`config.mk`:
```
export PLATFORM = ihp-sg13g2
export DESIGN_NAME = shift_seq_ctrl
export DESIGN_NICKNAME = d
export VERILOG_FILES = /design/src/rtl/shift_seq_pkg.sv /design/src/rtl/shift_step.sv /design/src/rtl/shift_seq_ctrl.sv
export SDC_FILE = /design/constraint.sdc
export NUM_CORES = 1
export LEC_CHECK = 0
export BUFFER_PORTS_ARGS = -buffer_cell sg13g2_buf_2
export CORE_AREA = 18 18 89 162
export CTS_BUF_LIST = sg13g2_buf_4 sg13g2_buf_8 sg13g2_buf_16
export CTS_CLUSTER_DIAMETER = 50
export DETAILED_ROUTE_END_ITERATION = 8
export DIE_AREA = 0 0 107 180
export HOLD_SLACK_MARGIN = 0.05
export PLACE_DENSITY = 0.7
export REMOVE_ABC_BUFFERS = 1
export SETUP_SLACK_MARGIN = 0.05
export SYNTH_ARGS = -nofsm -noshare
export SYNTH_HDL_FRONTEND = slang
export SYNTH_HIERARCHICAL = 1
export SYNTH_SLANG_ARGS = --single-unit
```
`constraint.sdc`:
```
create_clock -name clk -period 1.5 [get_ports clk]
set_clock_uncertainty 0.05 [all_clocks]
set_input_delay 0 -clock clk [delete_from_list [all_inputs] [get_ports clk]]
set_output_delay 0 -clock clk [all_outputs]
set_load 0.01 [all_outputs]
```
`src/rtl/shift_seq_pkg.sv`:
```
// Shared types and constants for the sequential (one bit per clock) shifter.
package shift_seq_pkg;

  localparam int WIDTH_DEF = 32;

  localparam logic DIR_LEFT  = 1'b0;
  localparam logic DIR_RIGHT = 1'b1;

  typedef enum logic [1:0] {
    IDLE  = 2'd0,
    SHIFT = 2'd1,
    DONE  = 2'd2
  } state_t;

  // Operation mode latched at accept and held for the whole shift.
  typedef struct packed {
    logic dir;
    logic arith;
  } mode_t;

endpackage

```
`src/rtl/shift_step.sv`:
```
// WIDTH-bit datapath register: parallel load, or a one-bit shift per enabled edge.
module shift_step
  import shift_seq_pkg::*;
#(
  parameter int WIDTH = WIDTH_DEF
) (
  input  logic             clk,
  input  logic             rst_n,
  input  logic             load,
  input  logic             en,
  input  logic             dir,
  input  logic             arith,
  input  logic [WIDTH-1:0] d,
  output logic [WIDTH-1:0] q
);

  logic [WIDTH-1:0] q_q, q_d;

  // Arithmetic fill re-copies the current MSB, which stays equal to the
  // captured sign bit across every step.
  always_comb begin
    q_d = q_q;
    if (load)
      q_d = d;
    else if (en) begin
      if (dir == DIR_LEFT)
        q_d = {q_q[WIDTH-2:0], 1'b0};
      else
        q_d = {arith & q_q[WIDTH-1], q_q[WIDTH-1:1]};
    end
  end

  always_ff @(posedge clk or negedge rst_n) begin
    if (!rst_n) q_q <= '0;
    else        q_q <= q_d;
  end

  assign q = q_q;

endmodule

```
`src/rtl/shift_seq_ctrl.sv`:
```
// Request/result handshake controller around a bit-serial shifter:
// one shift per clock, abortable, result held until consumed.
module shift_seq_ctrl
  import shift_seq_pkg::*;
#(
  parameter int WIDTH = WIDTH_DEF,
  parameter int AMT_W = $clog2(WIDTH)
) (
  input  logic             clk,
  input  logic             clr,
  input  logic             req_valid,
  output logic             req_ready,
  input  logic [WIDTH-1:0] req_data,
  input  logic [AMT_W-1:0] req_amt,
  input  logic             req_dir,
  input  logic             req_arith,
  input  logic             abort,
  output logic             res_valid,
  input  logic             res_ready,
  output logic [WIDTH-1:0] res_data,
  output logic             busy
);

  state_t           state_q, state_d;
  logic [AMT_W-1:0] cnt_q, cnt_d;
  mode_t            mode_q, mode_d;
  logic             accept;
  logic             shift_en;

  assign accept = req_valid && req_ready;

  // State register
  always_ff @(posedge clk or negedge clr) begin
    if (!clr) begin
      state_q <= IDLE;
      cnt_q   <= '0;
      mode_q  <= '0;
    end else begin
      state_q <= state_d;
      cnt_q   <= cnt_d;
      mode_q  <= mode_d;
    end
  end

  // Next-state logic; abort wins over completion and over res_ready.
  always_comb begin
    state_d = state_q;
    cnt_d   = cnt_q;
    mode_d  = mode_q;
    case (state_q)
      IDLE: begin
        if (accept) begin
          mode_d.dir   = req_dir;
          mode_d.arith = req_arith;
          cnt_d        = req_amt;
          state_d      = (req_amt == '0) ? DONE : SHIFT;
        end
      end
      SHIFT: begin
        if (abort) begin
          cnt_d   = '0;
          state_d = IDLE;
        end else begin
          cnt_d = cnt_q - AMT_W'(1);
          if (cnt_q == AMT_W'(1)) state_d = DONE;
        end
      end
      DONE: begin
        if (abort || res_ready) state_d = IDLE;
      end
      default: begin
        cnt_d   = '0;
        state_d = IDLE;
      end
    endcase
  end

  // Outputs
  always_comb begin
    req_ready = (state_q == IDLE) && clr;
    res_valid = (state_q == DONE);
    busy      = (state_q != IDLE);
    shift_en  = (state_q == SHIFT) && !abort;
  end

  shift_step #(.WIDTH(WIDTH)) u_step (
    .clk   (clk),
    .rst_n (clr),
    .load  (accept),
    .en    (shift_en),
    .dir   (mode_q.dir),
    .arith (mode_q.arith),
    .d     (req_data),
    .q     (res_data)
  );

endmodule

```
==> reports/results.ini, run 1 <==
[sta]
drv_fanout=0
worst_pin_slew_ps=293
fmax_ghz=0.773
fin_hold_ws_ps=83.0
rsz0062_at_grt=false
relSlewSlack=0.883
layout_setup_ws_ps=206
tns_ps=0
setup_viol=0
slew_violations=0
fin_crit_sh=0.863
finalCriticalPeriod_ps=1290
hold_viol=0

[synth]
ys_seq_area_frac=0.456
avgSynthCellArea_sq_um=16.9
synth_cell_types=25
syn_inst=260
synth_warnings=4
synth-seq-cells=41
netlist_area_sq_um=4410

[pwr]
clkPwrFrac=0.137
p_total_mw=5.53
p_leak_nw=282
p_per_area_nw_per_um2=906
pwr-share-seq=0.467
p_sw_frac=0.297
power_switching_mw=1.64
p_int_mw=3.89
worst_ir_drop_vdd_mv=5.62
p_comb_frac=0.395

[cts]
cts_buffers=9
postCtsSetupRepairBufs=0
numClockSinks=41
root_buffer=buf_8
htree_levels=3
cts_buffer_depth=2
cts_tree=done
insertion_delay_ps=170
clk_pin_slew_ps=30

[floorplanning]
die_height_microns=180
core_area_sq_um=9870
start_util=0.446
dieArea_sq_um=19300
taps=0
die_x_microns=107
boundaryPins=79
row_count=37

[worst_setup_path]
required_ps=1500
r2r_cells=7
reg2reg_to=u_step/q[15]$_DFFE_PN0P_
r2r-start=state_q[1]$_DFFE_PN0P_
slowest_stage=dlygate4sd3_1
cp.arrival_ps=1290
reg2reg_setup_slack_ps=230
path_cells=dlygate4sd3_1 -> buf_2 -> buf_1 -> nor2b_1 -> a21oi_1 -> buf_1 -> o21ai_1 -> o21ai_1
worstSetupPathType=primary input to flop
crit_fanout=8
slowest_delay_ps=340
start_kind=primary input
end_kind=flop

[global_routing]
antenna_found_initial=0
overflow=0
grt_pass1_wl_mm=16.4
grt_max_degree=9
track_usage=0.0790
grt_pass1_vias=2383

[finish]
final_area_sq_um=6110
final_nets=454
area_delta_synth_final_pct=38.7
layoutNonFillerInstCount=415
utilization=0.619
fill_cells=516
layout-drive-gt1-share=0.239
num_antenna_cells=0

[outcome]
status=finished, final reports clean

[placement]
port_buffers=78
place_area_sq_um=5190
placed_cells=358
dp_slack_ps=202
dpl.hpwl_mm=8.13
place_congestion=0.540

[detailed_routing]
antenna_left=0
drc=0
drt_pass1_iterations=4
routed_via_density=5.86
wl_per_cell_microns=25.9
wl_mm=10.7
first_iter_violations=212
vias=2433

[hold_path]
hp-start=abort
hold_path_depth=4
min_path_type=primary input to flop
hold_path_end=state_q[1]$_DFFE_PN0P_

[job]
cap_violations=0

-- power by group through the flow --
stage,logic (mW),registers (mW),clock network [mW]
2_1_floorplan,1.25,2.64,0
3_3_place_gp,2.07,2.60,0
3_5_place_dp,2.10,2.61,0
4_1_cts,2.18,2.60,0.771
5_1_grt,2.39,2.66,0.815
6_report,2.19,2.59,0.761
-- cell families (layout without fill, tap and decap cells) --
kind of cell           after synthesis  after routing  synth area share
AO/OA/AOI/OAI                       75             75             0.160
buffers and inverters               24            179            0.0622
flip-flops                          41             41             0.456
multiplexers                        40             40             0.165
AND/OR/NAND/NOR                     80             80             0.157
-- timing repair --
item / 4_1_cts / 5_1_grt
hold endpoints to repair: 43 / 0
endpoints found under the setup margin: 0 / 1
hold buffers: 41 / 0
resized for setup: 0 / 1
-- flip-flops by register name, indices dropped and copies added, names as in the netlist --
signal	count
mode_q	2
u_step/q	32
state_q	2
cnt_q	5
-- final cells by class --
type / instances / area [sq um] / area share
sequential: 41 / 2010 / 0.329
clock buffer: 9 / 212 / 0.0347
timing repair buffer: 157 / 1690 / 0.277
multi-input combinational: 195 / 2120 / 0.347
clock inverter: 7 / 38.1 / 0.00624
inverter: 6 / 34.5 / 0.00564
-- cell usage after synthesis --
cell type	count	area, sq um
buf_2	6	54.4
inv_2	1	7.26
nor2b_1	2	18.1
and2_1	2	18.1
inv_1	5	27.2
nand3_1	2	18.1
nor3_1	7	63.5
buf_1	7	50.8
buf_16	2	90.7
nor2_2	2	21.8
nand2b_2	1	14.5
a22oi_1	7	75.9
nand2_1	28	203
nand2b_1	2	18.1
o21ai_1	62	562
nor4_1	3	32.7
buf_4	3	43.5
a221oi_1	2	29.0
or2_1	26	236
a21oi_1	4	36.3
nor3_2	1	16.3
and2_2	1	10.9
mux2_1	40	726
nor2_1	3	21.8
dfrbpq_1	41	2010
-- cells in the final DEF, fill, tap and decap left out --
cell type and instances:
nor2_2 2, dfrbpq_1 41, nor3_2 1, nor3_1 7, a221oi_1 2, nor2b_1 2
a22oi_1 7, nand2b_1 2, or2_1 26, buf_2 82, nand2_1 28, inv_1 12
nor4_1 3, o21ai_1 62, buf_8 11, nor2_1 3, dlygate4sd3_1 41, buf_1 32
nand3_1 2, nand2b_2 1, mux2_1 40, and2_2 1, a21oi_1 4, and2_1 2
inv_2 1
-- layer usage --
layer	GRT usage	wire, microns
Metal5	0	0
Metal3	0.0961	3890
Metal4	0.00331	526
Metal2	0.228	6320
-- how the worst max path moves through the flow --
| stage | from | slack (ps) | cells after the start | end |
|---|---|---|---|---|
| global placement | state_q[1]$_DFFE_PN0P_ | 220 | 7 | u_step/q[31]$_DFFE_PN0P_ |
| finish | clr | 210 | 8 | cnt_q[2]$_DFFE_PN0P_ |
| global route | state_q[1]$_DFFE_PN0P_ | 90 | 7 | u_step/q[15]$_DFFE_PN0P_ |
| floorplan | state_q[1]$_DFFE_PN0P_ | 50 | 5 | u_step/q[10]$_DFFE_PN0P_ |
| detailed placement | state_q[1]$_DFFE_PN0P_ | 200 | 7 | u_step/q[31]$_DFFE_PN0P_ |
| CTS | state_q[1]$_DFFE_PN0P_ | 180 | 7 | u_step/q[15]$_DFFE_PN0P_ |
-- critical path: cells and delay by family --
family,cells,cell delay [ps]
AO/OA/AOI/OAI,3,310
buffers and inverters,4,820
AND/OR/NAND/NOR,1,160
(Power assumes the default switching activity.)
==> run 2: changes to the inputs <==
- CORE_AREA: 18 18 89 162 -> 18 18 118 121
- DIE_AREA: 0 0 107 180 -> 0 0 136 139
==> reports/results.ini, run 2 (synthesis results as in run 1) <==
[outcome]
status=finished, final reports clean

[sta]
fin_hold_ws_ps=74.5
hold_viol=0
slew_violations=0
fmax_ghz=0.723
layout_setup_ws_ps=117
setup_viol=0
tns_ps=0
relSlewSlack=0.883
finalCriticalPeriod_ps=1380
fin_crit_sh=0.922
worst_pin_slew_ps=292
drv_fanout=0
rsz0062_at_grt=false

[detailed_routing]
routed_via_density=5.66
vias=2348
antenna_left=0
wl_per_cell_microns=24.5
drc=0
first_iter_violations=203
drt_pass1_iterations=4
wl_mm=10.2

[floorplanning]
taps=0
core_area_sq_um=10100
dieArea_sq_um=18900
start_util=0.434
row_count=27
boundaryPins=79
die_height_microns=139
die_x_microns=136

[cts]
cts_tree=done
numClockSinks=41
postCtsSetupRepairBufs=0
insertion_delay_ps=230
clk_pin_slew_ps=50
htree_levels=3
cts_buffers=9
root_buffer=buf_4
cts_buffer_depth=2

[worst_setup_path]
slowest_stage=dlygate4sd3_1
required_ps=1560
worstSetupPathType=primary input to flop
crit_fanout=8
slowest_delay_ps=400
start_kind=primary input
end_kind=flop
cp.depth=7
cp_top_family=buffers and inverters
path_cells=dlygate4sd3_1 -> buf_2 -> nor2b_1 -> a21oi_1 -> and2_1 -> o21ai_1 -> dlygate4sd3_1
cp.arrival_ps=1450
cp_common_cell=dlygate4sd3_1
r2r_cells=5
cp.buffers_inverters=3

[job]
cap_violations=0

[pwr]
clkPwrFrac=0.096
p_leak_nw=299
pwr-share-seq=0.492
worst_ir_drop_vdd_mv=7.07
power_switching_mw=1.56
p_per_area_nw_per_um2=863
p_sw_frac=0.298
p_comb_frac=0.413
p_int_mw=3.67

[global_routing]
grt_max_degree=9
antenna_found_initial=0
grt_pass1_vias=2392
overflow=0
grt_pass1_wl_mm=15.6
track_usage=0.0738

[placement]
port_buffers=78
dp_slack_ps=208
place_congestion=0.509
dpl.hpwl_mm=7.27
place_area_sq_um=5160

[hold_path]
min_path_type=primary input to flop
hold_path_depth=3

[finish]
largest_reg_flops=32
final_area_sq_um=6060
final_common_cell=buf_2
area_delta_synth_final_pct=37.6
layout-drive-gt1-share=0.239
mostFrequentLayoutCells=buf_2 (82), o21ai_1 (62), dlygate4sd3_1 (45)
final_nets=454
num_antenna_cells=0

==> run 2: per-layer routing <==
| layer | wire length, microns | vias up | global-route usage |
|---|---|---|---|
| Metal3 | 4150 | 63 | 0.109 |
| Metal2 | 5560 | 1031 | 0.191 |
| Metal1 | - | 1254 | - |
| Metal5 | 0 | - | 0 |
| Metal4 | 445 | 0 | 0.00290 |
==> run 2: final cells by class <==
type,count,area [sq um]
Clock buffer,9,131
Clock inverter,7,38.1
Inverter,6,34.5
Sequential cell,41,2010
Timing Repair Buffer,157,1730
Fill cell,549,4080
Multi-Input combinational cell,195,2120
==> run 2: worst paths after layout <==
check / end / start / slack, ps
max: state_q[1]$_DFFE_PN0P_ / clr / 120
min: u_step/q[31]$_DFFE_PN0P_ / req_valid / 70
max reg2reg: state_q[1]$_DFFE_PN0P_ / state_q[1]$_DFFE_PN0P_ / 170
min reg2reg: u_step/q[31]$_DFFE_PN0P_ / mode_q[0]$_DFFE_PN0P_ / 270
max in group asynchronous: u_step/q[8]$_DFFE_PN0P_ / clr / 300
min in group asynchronous: u_step/q[24]$_DFFE_PN0P_ / clr / 330
==> run 2: what timing repair did <==
item / in CTS / in global routing
resized for setup: 0 / 0
hold buffers: 45 / 0
hold endpoints to repair: 43 / 0
==> run 2: power by group through the flow <==
| stage | clock network [mW] | registers (mW) | logic (mW) |
|---|---|---|---|
| after floorplan | 0 | 2.64 | 1.25 |
| after global placement | 0 | 2.58 | 2.04 |
| after detailed placement | 0 | 2.59 | 2.08 |
| after CTS | 0.508 | 2.58 | 2.16 |
| after global routing | 0.553 | 2.64 | 2.36 |
| final | 0.500 | 2.57 | 2.16 |
==> run 2: tightest hold or removal path: stages <==
cell      delay [ps]
buf_2             60
and2_2           160
a221oi_1         100
==> run 2: stage by stage <==
step / utilization / power, mW / std cells
floorplan: - / 3.89 / 242
global placement: 0.509 / 4.61 / 354
detailed placement: 0.509 / 4.67 / 354
CTS: 0.598 / 5.25 / 415
global route: 0.598 / 5.56 / 415
finish: 0.598 / 5.23 / 415
